### src/rtl/xt_lbus_pkg.sv
// Local-bus shared definitions: address split, slave count, width encodings
// and the broadcast bundle seen by every slave.
package xt_lbus_pkg;

    localparam int LB_ADDR_WIDTH   = 8;
    localparam int LB_ID_WIDTH     = 2;
    localparam int LB_OFFSET_WIDTH = LB_ADDR_WIDTH - LB_ID_WIDTH;
    localparam int LB_SLAVE_NUM    = 2 ** LB_ID_WIDTH;
    localparam int LB_DATA_WIDTH   = 32;

    localparam logic [1:0] LB_WIDTH_BYTE = 2'b00;
    localparam logic [1:0] LB_WIDTH_HALF = 2'b01;
    localparam logic [1:0] LB_WIDTH_WORD = 2'b10;
    localparam logic [1:0] LB_WIDTH_RSVD = 2'b11;

    typedef struct packed {
        logic [LB_OFFSET_WIDTH-1:0] addr;
        logic [1:0]                 write_width;
        logic [LB_DATA_WIDTH-1:0]   wdata;
    } lb_slave_t;

    // The slave ID occupies the top address bits, the offset the rest.
    function automatic logic [LB_ID_WIDTH-1:0] lb_get_id(input logic [LB_ADDR_WIDTH-1:0] addr);
        return addr[LB_ADDR_WIDTH-1 -: LB_ID_WIDTH];
    endfunction

    function automatic logic [LB_OFFSET_WIDTH-1:0] lb_get_offset(input logic [LB_ADDR_WIDTH-1:0] addr);
        return addr[LB_OFFSET_WIDTH-1:0];
    endfunction

    function automatic logic [LB_SLAVE_NUM-1:0] lb_onehot(input logic [LB_ID_WIDTH-1:0] id);
        return LB_SLAVE_NUM'(1) << id;
    endfunction

endpackage

### src/rtl/xt_lbus_master.sv
// Single-outstanding local-bus master: turns one core request into a one-cycle
// slave strobe, waits for that slave's ack (or times out) and returns a response.
module xt_lbus_master
    import xt_lbus_pkg::*;
#(
    parameter int TIMEOUT_CYCLES = 15
) (
    input  logic                                        clk,
    input  logic                                        rst_n,
    input  logic                                        req_valid,
    output logic                                        req_ready,
    input  logic [LB_ADDR_WIDTH-1:0]                    req_addr,
    input  logic                                        req_we,
    input  logic [1:0]                                  req_width,
    input  logic [LB_DATA_WIDTH-1:0]                    req_wdata,
    output logic                                        rsp_valid,
    output logic [LB_DATA_WIDTH-1:0]                    rsp_rdata,
    output logic                                        rsp_err,
    output lb_slave_t                                   lb_slave,
    output logic [LB_SLAVE_NUM-1:0]                     lb_wen,
    output logic [LB_SLAVE_NUM-1:0]                     lb_ren,
    input  logic [LB_SLAVE_NUM-1:0][LB_DATA_WIDTH-1:0]  lb_rdata,
    input  logic [LB_SLAVE_NUM-1:0]                     lb_ack
);

    typedef enum logic [1:0] {
        ST_IDLE  = 2'd0,
        ST_ISSUE = 2'd1,
        ST_WAIT  = 2'd2,
        ST_RESP  = 2'd3
    } state_t;

    localparam int CNT_W = (TIMEOUT_CYCLES > 1) ? $clog2(TIMEOUT_CYCLES) : 1;
    // Counter holds the index of the current WAIT cycle, so the last one is T-1.
    localparam logic [CNT_W-1:0] CNT_LAST = CNT_W'(TIMEOUT_CYCLES - 1);

    state_t                   state_r;
    logic [LB_ID_WIDTH-1:0]   id_r;
    logic                     we_r;
    logic [CNT_W-1:0]         cnt_r;
    logic                     ack_sel_s;
    logic [LB_DATA_WIDTH-1:0] rdata_sel_s;

    assign ack_sel_s   = lb_ack[id_r];
    assign rdata_sel_s = lb_rdata[id_r];

    // Transaction FSM with all outputs registered.
    always_ff @(posedge clk or negedge rst_n) begin
        if (!rst_n) begin
            state_r   <= ST_IDLE;
            id_r      <= '0;
            we_r      <= 1'b0;
            cnt_r     <= '0;
            req_ready <= 1'b1;
            rsp_valid <= 1'b0;
            rsp_rdata <= '0;
            rsp_err   <= 1'b0;
            lb_slave  <= '0;
            lb_wen    <= '0;
            lb_ren    <= '0;
        end else begin
            case (state_r)
                ST_IDLE: begin
                    if (req_valid && req_ready) begin
                        req_ready <= 1'b0;
                        id_r      <= lb_get_id(req_addr);
                        we_r      <= req_we;
                        cnt_r     <= '0;
                        if (req_width == LB_WIDTH_RSVD) begin
                            state_r   <= ST_RESP;
                            rsp_valid <= 1'b1;
                            rsp_err   <= 1'b1;
                            rsp_rdata <= '0;
                        end else begin
                            state_r              <= ST_ISSUE;
                            lb_slave.addr        <= lb_get_offset(req_addr);
                            lb_slave.write_width <= req_width;
                            lb_slave.wdata       <= req_wdata;
                            if (req_we) begin
                                lb_wen <= lb_onehot(lb_get_id(req_addr));
                            end else begin
                                lb_ren <= lb_onehot(lb_get_id(req_addr));
                            end
                        end
                    end
                end
                ST_ISSUE: begin
                    lb_wen <= '0;
                    lb_ren <= '0;
                    if (ack_sel_s) begin
                        state_r   <= ST_RESP;
                        rsp_valid <= 1'b1;
                        rsp_err   <= 1'b0;
                        rsp_rdata <= we_r ? '0 : rdata_sel_s;
                    end else begin
                        state_r <= ST_WAIT;
                    end
                end
                ST_WAIT: begin
                    // Ack is checked first so a late ack beats the timeout.
                    if (ack_sel_s) begin
                        state_r   <= ST_RESP;
                        rsp_valid <= 1'b1;
                        rsp_err   <= 1'b0;
                        rsp_rdata <= we_r ? '0 : rdata_sel_s;
                    end else if (cnt_r == CNT_LAST) begin
                        state_r   <= ST_RESP;
                        rsp_valid <= 1'b1;
                        rsp_err   <= 1'b1;
                        rsp_rdata <= '0;
                    end else begin
                        cnt_r <= cnt_r + CNT_W'(1);
                    end
                end
                ST_RESP: begin
                    state_r   <= ST_IDLE;
                    rsp_valid <= 1'b0;
                    req_ready <= 1'b1;
                end
                default: begin
                    state_r   <= ST_IDLE;
                    req_ready <= 1'b1;
                    rsp_valid <= 1'b0;
                    lb_wen    <= '0;
                    lb_ren    <= '0;
                end
            endcase
        end
    end

endmodule
### config.mk
export PLATFORM = ihp-sg13g2
export DESIGN_NAME = xt_lbus_master
export DESIGN_NICKNAME = d
export VERILOG_FILES = /design/src/rtl/xt_lbus_pkg.sv /design/src/rtl/xt_lbus_master.sv
export SDC_FILE = /design/constraint.sdc
export NUM_CORES = 1
export LEC_CHECK = 0
export BUFFER_PORTS_ARGS = -buffer_cell sg13g2_buf_2
export CORE_MARGIN = 30
export CORE_UTILIZATION = 23
export DETAILED_ROUTE_END_ITERATION = 8
export GPL_ROUTABILITY_DRIVEN = 1
export GPL_TIMING_DRIVEN = 0
export PLACE_DENSITY = 0.49
export SYNTH_ARGS = -nofsm -noshare
export SYNTH_HDL_FRONTEND = slang
export SYNTH_SLANG_ARGS = --single-unit
### constraint.sdc
create_clock -name clk -period 1.41 [get_ports clk]
set_input_delay 0.423 -clock clk [delete_from_list [all_inputs] [get_ports clk]]
set_output_delay 0.423 -clock clk [all_outputs]
set_load 0.02 [all_outputs]
---- After elaboration in Yosys (flattened, before gate mapping) ----
Index checks and enable logic that the tools add are counted.
operators by class
  eq/ne operators ......................... 14
  div/mod/pow operators ................... 0
  muxes and demuxes ....................... 40
  add/subtract/negate cells ............... 1
  reduce and logical (&&, ||, !) cells .... 15
  order comparisons ....................... 1
  bitwise logic cells ..................... 1
  shifts and indexed selects .............. 1
  multipliers ............................. 0
operators with widths
  cell                                                number
  2-to-1 mux 32 bit                                   7
  case mux 32 bit (3 select lines)                    1
  binary-select mux 32 bit (select 2 bit)             1
  2-to-1 mux 4 bit                                    9
  case mux 4 bit (2 select lines)                     3
  != test 2 bit, second input constant                8
  AND reduction 4 bit                                 4
  2-to-1 mux 1 bit                                    10
  2-to-1 mux 2 bit                                    4
  case mux 2 bit (4 select lines)                     1
  equality test 2 bit, second input constant          3
  AND reduction 2 bit                                 3
  nonzero test 2 bit                                  3
  AND reduction 5 bit                                 1
  adder 4 x 1 -> 4 bit, second input constant         1
  equality test 4 bit, second input constant          1
  case mux 1 bit (4 select lines)                     1
  << shifter 1 x 2 -> 4 bit, first input constant     1
  < comparator 2 x 3 -> 1 bit, second input constant  1
  != test 3 bit, second input constant                1
  case mux 1 bit (3 select lines)                     1
  AND reduction 3 bit                                 1
  nonzero test 3 bit                                  1
  binary-select mux 1 bit (select 2 bit)              1
  5 further kinds                                     5
storage, ports and cells
  memory bits (writable) .................. 0
  word-level logic and storage cells ...... 86
  input port bits ......................... 178
  bits in latches ......................... 0
  ROM bits ................................ 0
  flip-flop bits (word level) ............. 92
  memories ................................ 0

---- Logic depth before layout (Yosys ltp) ----
Gate-level depths: netlist of the first run.
  depth in word-level cells ............... 5
  mapped depth ............................ 8
  mapped depth without buffers ............ 5

---- Least setup slack after synthesis of the first run ----
OpenSTA, ideal clock, no wires.
  path kind ............................... input to register
  start ................................... input req_valid
  end ..................................... register lb_slave[16] (netlist bit)
  buffers on the path ..................... 2
  cell stages on the path ................. 6
  data arrival time ....................... 1094 ps
  data required time ...................... 1291 ps
  setup slack ............................. 198 ps
  cell sequence ........................... nand2b_2 -> nor3_2 -> nand2_2 -> buf_8 -> buf_16 -> mux2_1
on the way
  word-level cells in the longest chain between the ends .. 2
ends and longest elaborated chain
  what                                  line                  text
  start: declaration                    xt_lbus_master.sv:10  input logic req_valid,
  logical AND 1 bit                     xt_lbus_master.sv:64  if (req_valid && req_ready) begin
  AND reduction 3 bit (no source line)  --
  end: declaration                      xt_lbus_master.sv:19  output lb_slave_t lb_slave,
No other way between the ends.
A chain may end at the register's enable or synchronous reset.

---- Final worst setup path of the first run ----
  start ................................... register state_r[0]
  end ..................................... register cnt_r[3]
on the way
  word-level cells in the longest chain between the ends .. 3
  elaborated cells on any way between the ends .. 8
  classes of those cells .................. 4 x eq/ne; 1 x mux; 3 x reduce/logical
ends and longest elaborated chain
  what                                                                  line                   text
  start: declaration                                                    xt_lbus_master.sv:37   state_t state_r;
  start signal: assignment                                              xt_lbus_master.sv:50   state_r <= ST_IDLE;
  start signal: assignment                                              xt_lbus_master.sv:70   state_r <= ST_RESP;
  start signal: assignment                                              xt_lbus_master.sv:75   state_r <= ST_ISSUE;
  equality test 2 bit or logical NOT 2 bit (tied branches)              xt_lbus_master.sv:62   case (state_r)
  != test 2 bit (no source line) or nonzero test 2 bit (tied branches)  --
  AND reduction 4 bit (no source line)                                  --
  end signal: assignment                                                xt_lbus_master.sv:112  cnt_r <= cnt_r + CNT_W'(1);
  end: declaration                                                      xt_lbus_master.sv:40   logic [CNT_W-1:0] cnt_r;
Parallel ways exist; a longest one is shown, timed or not.

==> results of run 1 <==
[power groups by stage]
stage	clock network [mW]	registers (mW)	logic [mW]
final	2.52	5.32	5.08
after global routing	2.69	5.43	5.48
after CTS	2.58	5.34	5.10
after detailed placement	0	5.35	4.93
after global placement	0	5.35	4.73
after floorplan	0	5.80	2.68
[critical path, cell delays in order, from the launching register on]
cell,delay [ps]
dfrbpq_1,170
buf_4,70
buf_2,110
nand2b_2,150
buf_1,80
buf_1,60
buf_1,60
buf_1,90
nor3_2,120
nor2b_1,130
mux2_1,160
[final cells by class]
| class | count | area, um2 |
|---|---|---|
| fill | 2331 | 24000 |
| sequential | 92 | 4510 |
| multi-input combinational | 211 | 3290 |
| timing repair buffer | 307 | 2780 |
| clock buffer | 17 | 749 |
| buffer | 22 | 363 |
| inverter | 39 | 214 |
| clock inverter | 4 | 21.8 |
[placed cells by master, fill, tap and decap left out, types with 2 or more instances in the layout]
cell      instances
mux2_1           50
nor3_2            2
dfrbpq_1         92
o21ai_1          36
buf_1            36
buf_4             6
mux4_1           33
and2_1           13
nand2b_2          2
nor2b_1           4
inv_1            42
a21oi_1           3
a22oi_1           4
buf_8             9
nand2_1          41
buf_2           277
nor3_1            2
nand2_2           2
nor2_1           11
buf_16           18
[timing repair]
action,CTS,global route
gates resized for setup,16,11
setup endpoints to repair,67,40
pin swaps,1,1
setup buffers,10,3
endpoints found under the hold margin,0,0
[per-stage QoR]
stage	hold WS, ps	setup slack, ps	util	instance area [um2]
after floorplan	285	198	-	8350
after global placement	290	-474	0.298	10700
after detailed placement	291	-624	0.305	11000
after CTS	287	0.909	0.330	11900
after global routing	275	6.47	0.332	11900
final	297	99.2	0.332	11900
[worst max path at each step]
stage	from	endpoint	slack, ps
3_5_place_dp	req_valid	lb_slave[20]	-620
2_1_floorplan	req_valid	lb_slave[16]	200
5_1_grt	id_r[0]	rsp_rdata[16]	6
3_3_place_gp	rst_n	rsp_rdata[6]	-470
4_1_cts	state_r[0]	rsp_rdata[10]	0.9
6_report	state_r[0]	cnt_r[3]	100
[state kept, by name, indices dropped and copies added, names as in the netlist]
name / flops
rsp_err: 1
state_r: 2
lb_slave: 40
lb_wen: 4
rsp_rdata: 32
lb_ren: 4
id_r: 2
req_ready: 1
we_r: 1
rsp_valid: 1
cnt_r: 4
[per-layer routing]
| layer | vias up | GRT usage |
|---|---|---|
| Metal1 | 2026 | - |
| Metal2 | 1802 | 0.145 |
| Metal3 | 36 | 0.0916 |
| Metal4 | 0 | 0.00132 |
| Metal5 | - | 0 |
[cells by family after synthesis]
logic type / after synthesis / synth area share
DFF: 92 / 0.540
muxes: 83 / 0.259
and+or+nand+nor: 81 / 0.0793
buffers and inverters: 61 / 0.0671
AOI/OAI and AO/OA: 45 / 0.0510
xor gates and xnor gates: 2 / 0.00348
==> metrics.log, run 1 <==
[metrics] run status: complete, but fails checks
[metrics] violations in the final reports: max-fanout violations
[metrics] critical path launch point type: flop
[metrics] synthesized area per cell: 22.9 um2
[metrics] RSZ-0062 raised after global routing: false
[metrics] grt ovf: 0
[metrics] Vias/cell: roughly 5.6
[metrics] arrival time of the worst setup path: 1490 ps
[metrics] largest voltage drop on the vdd net: 9.60 mV
[metrics] register-to-register setup slack: slightly below 100 ps
[metrics] Max Cap Violations: 0
[metrics] number of global-route vias before repair: 4,432
[metrics] maximum number of buffers from clock root to sink: 2
[metrics] Worst Path Max Fanout: 8
[metrics] worst min-delay path category: reg2reg
[metrics] WL Metal2: between 15,000 and 20,000 um
[metrics] Final ANT Viol Nets: 0
[metrics] maximum operating frequency: approximately 760 MHz
[metrics] clock tree from TritonCTS: built
[metrics] leading register cell type out of synthesis: dfrbpq_1
[metrics] switching power of the nets: 3.54 mW
[metrics] total of warnings raised by yosys: 1
[metrics] antenna diode count: 0
[metrics] Worst-Skew Late Latency: around 300 ps
[metrics] post-route clock skew: approximately 2.7 ps
[metrics] maximum number of pins on one net before global-route repair: 17
[metrics] die height: between 200 and 300 um
[metrics] via count of the routed design: 3,864
[metrics] leakage power of the design: between 1500 and 2000 nW
[metrics] Final Wtd Congestion: between 0.6 and 0.7
[metrics] proportion of synthesized chip area in sequential cells: 0.540
[metrics] synth cell count leaders: 92 x dfrbpq_1, 50 x mux2_1, 42 x nand2_1
[metrics] final total power: approximately 13 mW
[metrics] logic depth of the worst register-to-register path: 10
[metrics] clock slew at the register clock pins of the worst setup and hold paths: 30 ps
[metrics] drt total wl: approximately 28,000 um
[metrics] aggregate negative setup slack: 0 ps
[metrics] register share of total power: 0.412
[metrics] DR pass1 iterations: 4
[metrics] Metal4 WL: roughly 350 um
[metrics] core outline area: 0.0359 mm2
[metrics] Num CTS Buffers: 17
[metrics] final count of hold timing violations: 0
[metrics] critical path start-end classification: reg2reg
[metrics] hold-critical path endpoint: rsp_rdata[30]
[metrics] routed length per instance: between 40 and 50 um
[metrics] most used standard cell by instance count after synthesis: dfrbpq_1
[metrics] synth top area cells: dfrbpq_1 54%, mux4_1 15%, mux2_1 11%
[metrics] amount of wire on Metal3 after detailed routing: approximately 12,000 um
[metrics] Synth cell types: 27
[metrics] switching share of power: 0.274
[metrics] max-fanout violation count: 1
[metrics] layout cell share with drive strength beyond 1: 0.462
[metrics] number of sinks handled by clock tree synthesis: between 90 and 100
[metrics] number of violations reported at the end of detailed-routing iteration 0: between 150 and 200
[metrics] H-tree level count: 4
[metrics] final critical path time including I/O delays and setup: approximately 1300 ps
[metrics] Die Wd: between 200 and 300 um
[metrics] relative contribution of the clock network to total power: 0.195
[metrics] standard-cell row count: 50
[metrics] hold path startpoint: rsp_rdata[30]
[metrics] root buffer cell: buf_8
[metrics] hold path cells: 2
[metrics] placed cells: ~660
[metrics] number of hold buffers added after cts: 0
[metrics] number of antenna violations at the first check in global routing: 0
[metrics] actual transition at the worst max-transition pin: between 300 and 400 ps
[metrics] detailed placement HPWL: roughly 24,000 um
[metrics] I/O pin cnt: roughly 260
[metrics] number of cells produced by synthesis: 364
[metrics] worst rel slew slack: 0.853
[metrics] Cell Count, Final, Fillers Out: 692
[metrics] reg-to-reg endpoint: cnt_r[3]
[metrics] number of pins exceeding their max-slew limit in the final report: 0
[metrics] uppermost metal layer occupied by signal nets: Metal4
[metrics] Syn-to-layout area delta: 42.9%
[metrics] synthesized netlist net count: 542
[metrics] R2R Path Start: state_r[0]
[metrics] share of the clock period used by the worst path: 0.930
[metrics] combinational power share: 0.393
[metrics] Taps Inserted: 0
[metrics] Die Outline Area: about 0.063 mm2
[metrics] Tot GR Track Use: 0.0580
[metrics] Seq cells post-synth: 92
[metrics] I/O Buffers: 260
[metrics] data required time at the worst endpoint: between 1500 and 2000 ps
[metrics] starting density of the core: 0.232
[metrics] leading area contributor after synthesis: dfrbpq_1
[metrics] cell area power density: 1080 mW/mm2
[metrics] drt drc: 0
[metrics] area share of the largest cell type after synthesis: 0.540
[metrics] Final Setup Violations: 0
[metrics] cell-internal power: between 9 and 10 mW
[metrics] Worst setup EP type: flop
[metrics] wire length of the first global-routing pass: around 38,000 um
[metrics] mapped cell area: between 0.008 and 0.009 mm2
[metrics] Post-layout nets: 868
No activity file was read; power rests on OpenSTA's default activity.
==> run 2: changes to the inputs <==
- BUFFER_PORTS_ARGS: -buffer_cell sg13g2_buf_2 -> -buffer_cell sg13g2_buf_4
- CORE_UTILIZATION: 23 -> 40
- HOLD_SLACK_MARGIN: unset -> 0.05
- PLACE_DENSITY: 0.49 -> 0.75
==> run 2 against run 1 <==
Against the previous run: the flow still finishes with violations (max-fanout violations); clock-buffer cell count unchanged; highest routed layer unchanged; die area down 33%; critical endpoint is now rsp_rdata[28]; power up 1.9%; hold slack better by 0.53 ps; utilization up 31 points; non-clock buffer count down 6; worst setup slack worse by 23 ps; sequential power up 0.9%; clock power about the same; register-to-register slack worse by 20 ps; final area up 11%.
==> metrics.log, run 2 (synthesized netlist as in run 1, its figures left out) <==
[metrics] run status: complete, but fails checks
[metrics] violations in the final reports: max-fanout violations
[metrics] aggregate negative setup slack: 0 ps (unchanged)
[metrics] relative contribution of the clock network to total power: 0.189 (-0.006)
[metrics] most flop-heavy register: lb_slave
[metrics] root buffer cell: buf_8
[metrics] Metal4 WL: 207 um (-41%)
[metrics] Max Cap Violations: 0 (unchanged)
[metrics] share of the clock period used by the worst path: 0.946 (+0.0165)
[metrics] antenna diode count: 0 (unchanged)
[metrics] clock slew at the register clock pins of the worst setup and hold paths: 30 ps (about the same)
[metrics] drt total wl: 25,500 um (-8.6%)
[metrics] number of violations reported at the end of detailed-routing iteration 0: 167 (+2.5%)
[metrics] hold path cells: 2 (unchanged)
[metrics] uppermost metal layer occupied by signal nets: Metal4
[metrics] standard-cell row count: 38 (-24%)
[metrics] biggest regs: lb_slave: 40 flops, rsp_rdata: 32 flops
[metrics] final critical path time including I/O delays and setup: 1330 ps (+23.2 ps)
[metrics] Tot GR Track Use: 0.0807 (+0.0227)
[metrics] arrival time of the worst setup path: 1500 ps (about the same)
[metrics] cell area power density: 995 mW/mm2 (-8.1%)
[metrics] H-tree level count: 4 (unchanged)
[metrics] final cell utilization of the core: 0.640 (+0.308)
[metrics] Vias/cell: 5.59 (+0.14%)
[metrics] switching share of power: 0.261 (-0.0127)
[metrics] core outline area: 0.0207 mm2 (-42%)
[metrics] number of pins exceeding their max-slew limit in the final report: 0 (unchanged)
[metrics] worst rel slew slack: 0.840 (-0.0137)
[metrics] slowest CP cell: dfrbpq_1
[metrics] number of buffers and inverters on the critical path: 5 (-1)
[metrics] number of antenna violations at the first check in global routing: 0 (unchanged)
[metrics] max-fanout violation count: 1 (unchanged)
[metrics] slack of the critical path: 76.0 ps (-23.2 ps)
[metrics] cell-internal power: 9.73 mW (+3.7%)
[metrics] number of global-route vias before repair: 4,260 (-3.9%)
[metrics] reg-to-reg endpoint: rsp_rdata[28]
[metrics] WL Metal2: 15,300 um (-0.31%)
[metrics] hold-critical path endpoint: rsp_rdata[8]
[metrics] DP Worst Slack: -564 ps (+60.9 ps)
[metrics] Taps Inserted: 0 (unchanged)
[metrics] logic depth of the worst register-to-register path: 10 (unchanged)
[metrics] placed cells: 659 (+0.15%)
[metrics] Die Wd: 204 um (-18%)
[metrics] Worst Path Max Fanout: 8 (unchanged)
[metrics] via count of the routed design: 3,836 (-0.72%)
[metrics] critical path launch point type: flop
[metrics] post-detailed-placement cell area: 0.0124 mm2 (+13%)
[metrics] I/O pin cnt: 261 (unchanged)
[metrics] switching power of the nets: 3.44 mW (-2.8%)
[metrics] combinational power share: 0.403 (+0.010)
[metrics] data required time at the worst endpoint: 1580 ps (about the same)
[metrics] number of sinks handled by clock tree synthesis: 92 (unchanged)
[metrics] clock tree from TritonCTS: built
[metrics] layout cell share with drive strength beyond 1: 0.455 (-0.00762)
[metrics] delay of the slowest critical-path stage: 180 ps (about the same)
[metrics] Largest register FFs: 40 (unchanged)
[metrics] post-route clock skew: 7.91 ps (+5.24 ps)
[metrics] Final Cell Area: 0.0132 mm2 (+11%)
[metrics] maximum operating frequency: 750 MHz (-1.7%)
[metrics] crit-path cells: buf_4, buf_2, nor2_1, o21ai_1, nand2_2, a21oi_2, buf_4, buf_8, buf_2, o21ai_1
[metrics] Syn-to-layout area delta: 58.5%
[metrics] register-to-register setup slack: 80 ps (-20 ps)
[metrics] drt drc: 0 (unchanged)
[metrics] most used cells in the layout excluding fill and tap cells: 265 x buf_4, 92 x dfrbpq_1, 50 x mux2_1, 42 x inv_1, 41 x nand2_1
[metrics] Die Outline Area: 0.0418 mm2 (-33%)
[metrics] starting density of the core: 0.404 (+0.171)
[metrics] grt ovf: 0 (unchanged)
[metrics] largest voltage drop on the vdd net: 31.2 mV (+230%)
[metrics] maximum number of pins on one net before global-route repair: 17 (unchanged)
[metrics] final total power: 13.2 mW (+1.9%)
[metrics] die height: 204 um (-18%)
[metrics] leakage power of the design: 603 nW (-62%)
[metrics] commonest non-fill, non-tap cell in the layout: buf_4
[metrics] number of hold buffers added after cts: 0 (unchanged)
[metrics] hold path startpoint: rsp_rdata[8]
[metrics] I/O Buffers: 260 (unchanged)
[metrics] worst min-delay path category: reg2reg
[metrics] Worst setup EP type: flop
[metrics] R2R Path Start: state_r[1]
[metrics] critical path start-end classification: reg2reg
[metrics] cell family contributing the most delay on the critical path: buffers and inverters
[metrics] Post-layout nets: 862 (-0.69%)
[metrics] worst-case hold slack: 298 ps (+0.528 ps)
[metrics] detailed placement HPWL: 22,100 um (-7.8%)
[metrics] DR pass1 iterations: 4 (unchanged)
[metrics] Final Wtd Congestion: 0.606 (-0.28%)
[metrics] amount of wire on Metal3 after detailed routing: 9960 um (-18%)
[metrics] actual transition at the worst max-transition pin: 402 ps (+34.4 ps)
[metrics] Final ANT Viol Nets: 0 (unchanged)
[metrics] Final Setup Violations: 0 (unchanged)
[metrics] Num CTS Buffers: 17 (unchanged)
[metrics] Worst-Skew Late Latency: 290 ps (about the same)
[metrics] final count of hold timing violations: 0 (unchanged)
[metrics] register share of total power: 0.408 (-0.004)
[metrics] maximum number of buffers from clock root to sink: 2 (unchanged)
[metrics] wire length of the first global-routing pass: 36,400 um (-4.8%)
[metrics] Cell Count, Final, Fillers Out: 686 (-0.87%)
[metrics] routed length per instance: 37.1 um (-7.8%)
-- run 2: cell types whose count changed in the layout (fill, tap and decap cells not counted), sizes merged --
cell,before,now
buf,346,340
-- run 2: worst max-delay path by stage --
stage                     slack [ps]        from  cells after the start             to
after detailed placement        -560   req_valid                      9   lb_slave[34]
after global routing              -4  state_r[1]                     10  rsp_rdata[28]
after floorplan                  200   req_valid                      6   lb_slave[16]
final                             80  state_r[1]                     10  rsp_rdata[28]
after CTS                          8  state_r[0]                      9   lb_slave[34]
after global placement           -30   req_valid                      7   lb_slave[22]
-- run 2: worst register-to-register path, stage by stage (launching register included) --
cell	delay (ps)
dfrbpq_1	180
buf_4	90
buf_2	120
nor2_1	90
o21ai_1	80
nand2_2	110
a21oi_2	130
buf_4	140
buf_8	70
buf_2	120
o21ai_1	90
-- run 2: routing by layer --
layer	vias up	track usage
Metal1	2015	-
Metal2	1789	0.224
Metal4	0	0.00189
Metal5	-	0
Metal3	32	0.111
-- run 2: what timing repair did --
action	4_1_cts	5_1_grt
resized for setup	6	8
endpoints found under the setup margin	50	40
setup buffers	4	2
pin swaps	1	1
-- run 2: power groups by stage --
stage                     logic (mW)  registers, mW  clock network, mW
after floorplan                 2.68           5.80                  0
after detailed placement        5.25           5.40                  0
after CTS                       5.33           5.38               2.53
after global placement          5.04           5.37                  0
after global routing            5.65           5.46               2.63
final                           5.31           5.37               2.49
-- run 2: area by class of cell --
class / instances / area (um2)
Buffer: 22 / 348
Clock buffer: 17 / 749
Clock inverter: 4 / 21.8
Fill cell: 971 / 7450
Inverter: 39 / 214
Multi-Input combinational cell: 211 / 3290
Sequential cell: 92 / 4510
Timing Repair Buffer: 301 / 4100
==> run 3: changes to the inputs <==
--- a/config.mk
+++ b/config.mk
@@ -15,2 +15,3 @@
 export PLACE_DENSITY = 0.75
+export SLEW_MARGIN = 20
 export SYNTH_ARGS = -nofsm -noshare
==> constraint.sdc (replaced) <==
create_clock -name clk -period 1.41 [get_ports clk]
set_input_delay 0.0705 -clock clk [delete_from_list [all_inputs] [get_ports clk]]
set_output_delay 0.0705 -clock clk [all_outputs]
set_load 0.02 [all_outputs]
==> run 3 against run 2 <==
Against the previous run: the run still ends with max-fanout violations unresolved; hold slack worse by 170 ps; sequential share of layout area down 1.8 points; final cell count up 6.4%; via count up 4.2%; combinational power up 2%; sequential power about the same; power up 0.83%; critical endpoint is now rsp_rdata[12].
==> metrics.log, run 3 (synthesized netlist as in run 1, its figures left out) <==
[metrics] maximum number of pins on one net before global-route repair: 17 (unchanged)
[metrics] largest voltage drop on the vdd net: 31.4 mV (+0.45%)
[metrics] number of violations reported at the end of detailed-routing iteration 0: 202 (+21%)
[metrics] starting density of the core: 0.404 (unchanged)
[metrics] core outline area: 0.0207 mm2 (unchanged)
[metrics] Metal2 capacity usage during global routing: 0.235 (+0.0114)
[metrics] Worst setup EP type: flop
[metrics] violations in the final reports: max-fanout violations
[metrics] post-route clock skew: 9.31 ps (+1.40 ps)
[metrics] Final Setup Violations: 0 (unchanged)
[metrics] worst setup path start: id_r[0]
[metrics] Vias/cell: 5.47 (-2.1%)
[metrics] share of the clock period used by the worst path: 0.947 (+0.00135)
[metrics] Worst-Skew Late Latency: 300 ps (about the same)
[metrics] worst-case hold slack: 123 ps (-175 ps)
[metrics] antenna diode count: 0 (unchanged)
[metrics] final critical path time including I/O delays and setup: 1340 ps (+1.91 ps)
[metrics] worst min-delay path category: in2async
[metrics] drt drc: 0 (unchanged)
[metrics] arrival time of the worst setup path: 1510 ps (about the same)
[metrics] number of sinks handled by clock tree synthesis: 92 (unchanged)
[metrics] most flop-heavy register: lb_slave
[metrics] maximum operating frequency: 749 MHz (-0.14%)
[metrics] Syn-to-layout area delta: 67.1%
[metrics] max-fanout violation count: 1 (unchanged)
[metrics] cell area power density: 952 mW/mm2 (-4.4%)
[metrics] number of pins exceeding their max-slew limit in the final report: 0 (unchanged)
[metrics] detailed placement HPWL: 22,100 um (unchanged)
[metrics] clock tree from TritonCTS: built
[metrics] via count of the routed design: 3,996 (+4.2%)
[metrics] Worst Path Max Fanout: 8 (unchanged)
[metrics] die height: 204 um (unchanged)
[metrics] commonest non-fill, non-tap cell in the layout: buf_4
[metrics] Final ANT Viol Nets: 0 (unchanged)
[metrics] fill cell instance count of the final layout: 902 (-7.1%)
[metrics] actual transition at the worst max-transition pin: 403 ps (+1.04 ps)
[metrics] standard-cell row count: 38 (unchanged)
[metrics] data required time at the worst endpoint: 1590 ps (about the same)
[metrics] run status: complete, but fails checks
[metrics] number of global-route vias before repair: 4,456 (+4.6%)
[metrics] final count of hold timing violations: 0 (unchanged)
[metrics] routed length per instance: 36.2 um (-2.4%)
[metrics] Final Wtd Congestion: 0.606 (unchanged)
[metrics] Num CTS Buffers: 17 (unchanged)
[metrics] number of antenna violations at the first check in global routing: 0 (unchanged)
[metrics] I/O pin cnt: 261 (unchanged)
[metrics] Largest register FFs: 40 (unchanged)
[metrics] Die Outline Area: 0.0418 mm2 (unchanged)
[metrics] most used cells in the layout excluding fill and tap cells: 265 x buf_4, 92 x dfrbpq_1, 50 x mux2_1, 44 x dlygate4sd3_1, 42 x inv_1
[metrics] area taken by multi-input logic gates: 0.00329 mm2 (unchanged)
[metrics] H-tree level count: 4 (unchanged)
[metrics] leakage power of the design: 578 nW (-4.2%)
[metrics] layout cell share with drive strength beyond 1: 0.427 (-0.0274)
[metrics] maximum number of buffers from clock root to sink: 2 (unchanged)
[metrics] I/O Buffers: 260 (unchanged)
[metrics] wire length of the first global-routing pass: 37,800 um (+3.9%)
[metrics] DP Worst Slack: -386 ps (+177 ps)
[metrics] DR pass1 iterations: 4 (unchanged)
[metrics] critical path launch point type: flop
[metrics] grt ovf: 0 (unchanged)
[metrics] slack of the critical path: 74.1 ps (-1.91 ps)
[metrics] Taps Inserted: 0 (unchanged)
[metrics] clock slew at the register clock pins of the worst setup and hold paths: 30 ps (about the same)
[metrics] GRT Metal3 Usage: 0.112 (+0.00164)
[metrics] R2R Path Start: id_r[0]
[metrics] Tot GR Track Use: 0.0839 (+0.00312)
[metrics] critical path start-end classification: reg2reg
[metrics] Post-layout nets: 906 (+5.1%)
[metrics] Die Wd: 204 um (unchanged)
[metrics] area taken by flip-flops and latches: 0.00451 mm2 (unchanged)
[metrics] biggest regs: lb_slave: 40 flops, rsp_rdata: 32 flops
[metrics] layer with the highest usage: Metal2
[metrics] Max Cap Violations: 0 (unchanged)
[metrics] Metal4 usage in global routing: 0.00263 (+0.000737)
[metrics] aggregate negative setup slack: 0 ps (unchanged)
[metrics] root buffer cell: buf_8
[metrics] drt total wl: 26,400 um (+3.9%)
[metrics] worst rel slew slack: 0.839 (about the same)
run 3: changes by cell type in the layout (fill, tap and decap cells not counted):
cell / previous run / this run
dlygate4sd3_1: 0 / 44
run 3: routing by layer:
layer,wire length (um),share of wire
Metal2,16000,0.60
Metal3,10000,0.38
Metal4,427,0.016
Metal5,0,0
run 3: final cells by class:
| class | instances | share of cell area |
|---|---|---|
| sequential | 92 | 0.323 |
| clock buffer | 17 | 0.0537 |
| timing repair buffer | 345 | 0.346 |
| buffer | 22 | 0.0250 |
| multi-input combinational | 211 | 0.236 |
| clock inverter | 4 | 0.00156 |
| inverter | 39 | 0.0153 |
run 3: worst max-delay path: stages (launching register included):
cell and delay [ps]:
dfrbpq_1 180, buf_8 90, buf_1 130, buf_1 360, mux4_1 340, nand2_1 60, o21ai_1 40
run 3: per-stage QoR:
stage               utilization  total power, mW  std cells  instance area [um2]
floorplan                     -             8.48        364                 8350
global placement          0.586             10.4        624                12100
detailed placement        0.598             10.6        659                12400
CTS                       0.673             13.3        728                13900
global route              0.674             13.8        730                13900
finish                    0.674             13.3        730                13900
run 3: path summary, 6_finish.rpt:
kind | slack [ps] | cells past startpoint | to
min in group clk | 120 | 4 | rsp_rdata[6]
hold / removal | 120 | 2 | id_r[1]
setup reg to reg | 70 | 6 | rsp_rdata[12]
hold reg to reg | 300 | 2 | rsp_rdata[8]
max in group asynchronous | 850 | 4 | lb_slave[35]
setup / recovery | 70 | 6 | rsp_rdata[12]
run 3: power breakdown:
group / internal, mW / switching (mW) / total, mW
Clock: 1.70 / 0.789 / 2.49
Sequential: 5.00 / 0.372 / 5.37
Combinational: 3.09 / 2.33 / 5.41
Total: 9.79 / 3.49 / 13.3
run 3: repair_timing:
| action | in CTS | in global routing |
|---|---|---|
| gates resized for setup | 6 | 8 |
| endpoints found under the setup margin | 50 | 40 |
| pin swaps | 1 | 1 |
| hold buffers | 44 | 0 |
| setup buffers | 4 | 2 |
| endpoints found under the hold margin | 45 | 0 |
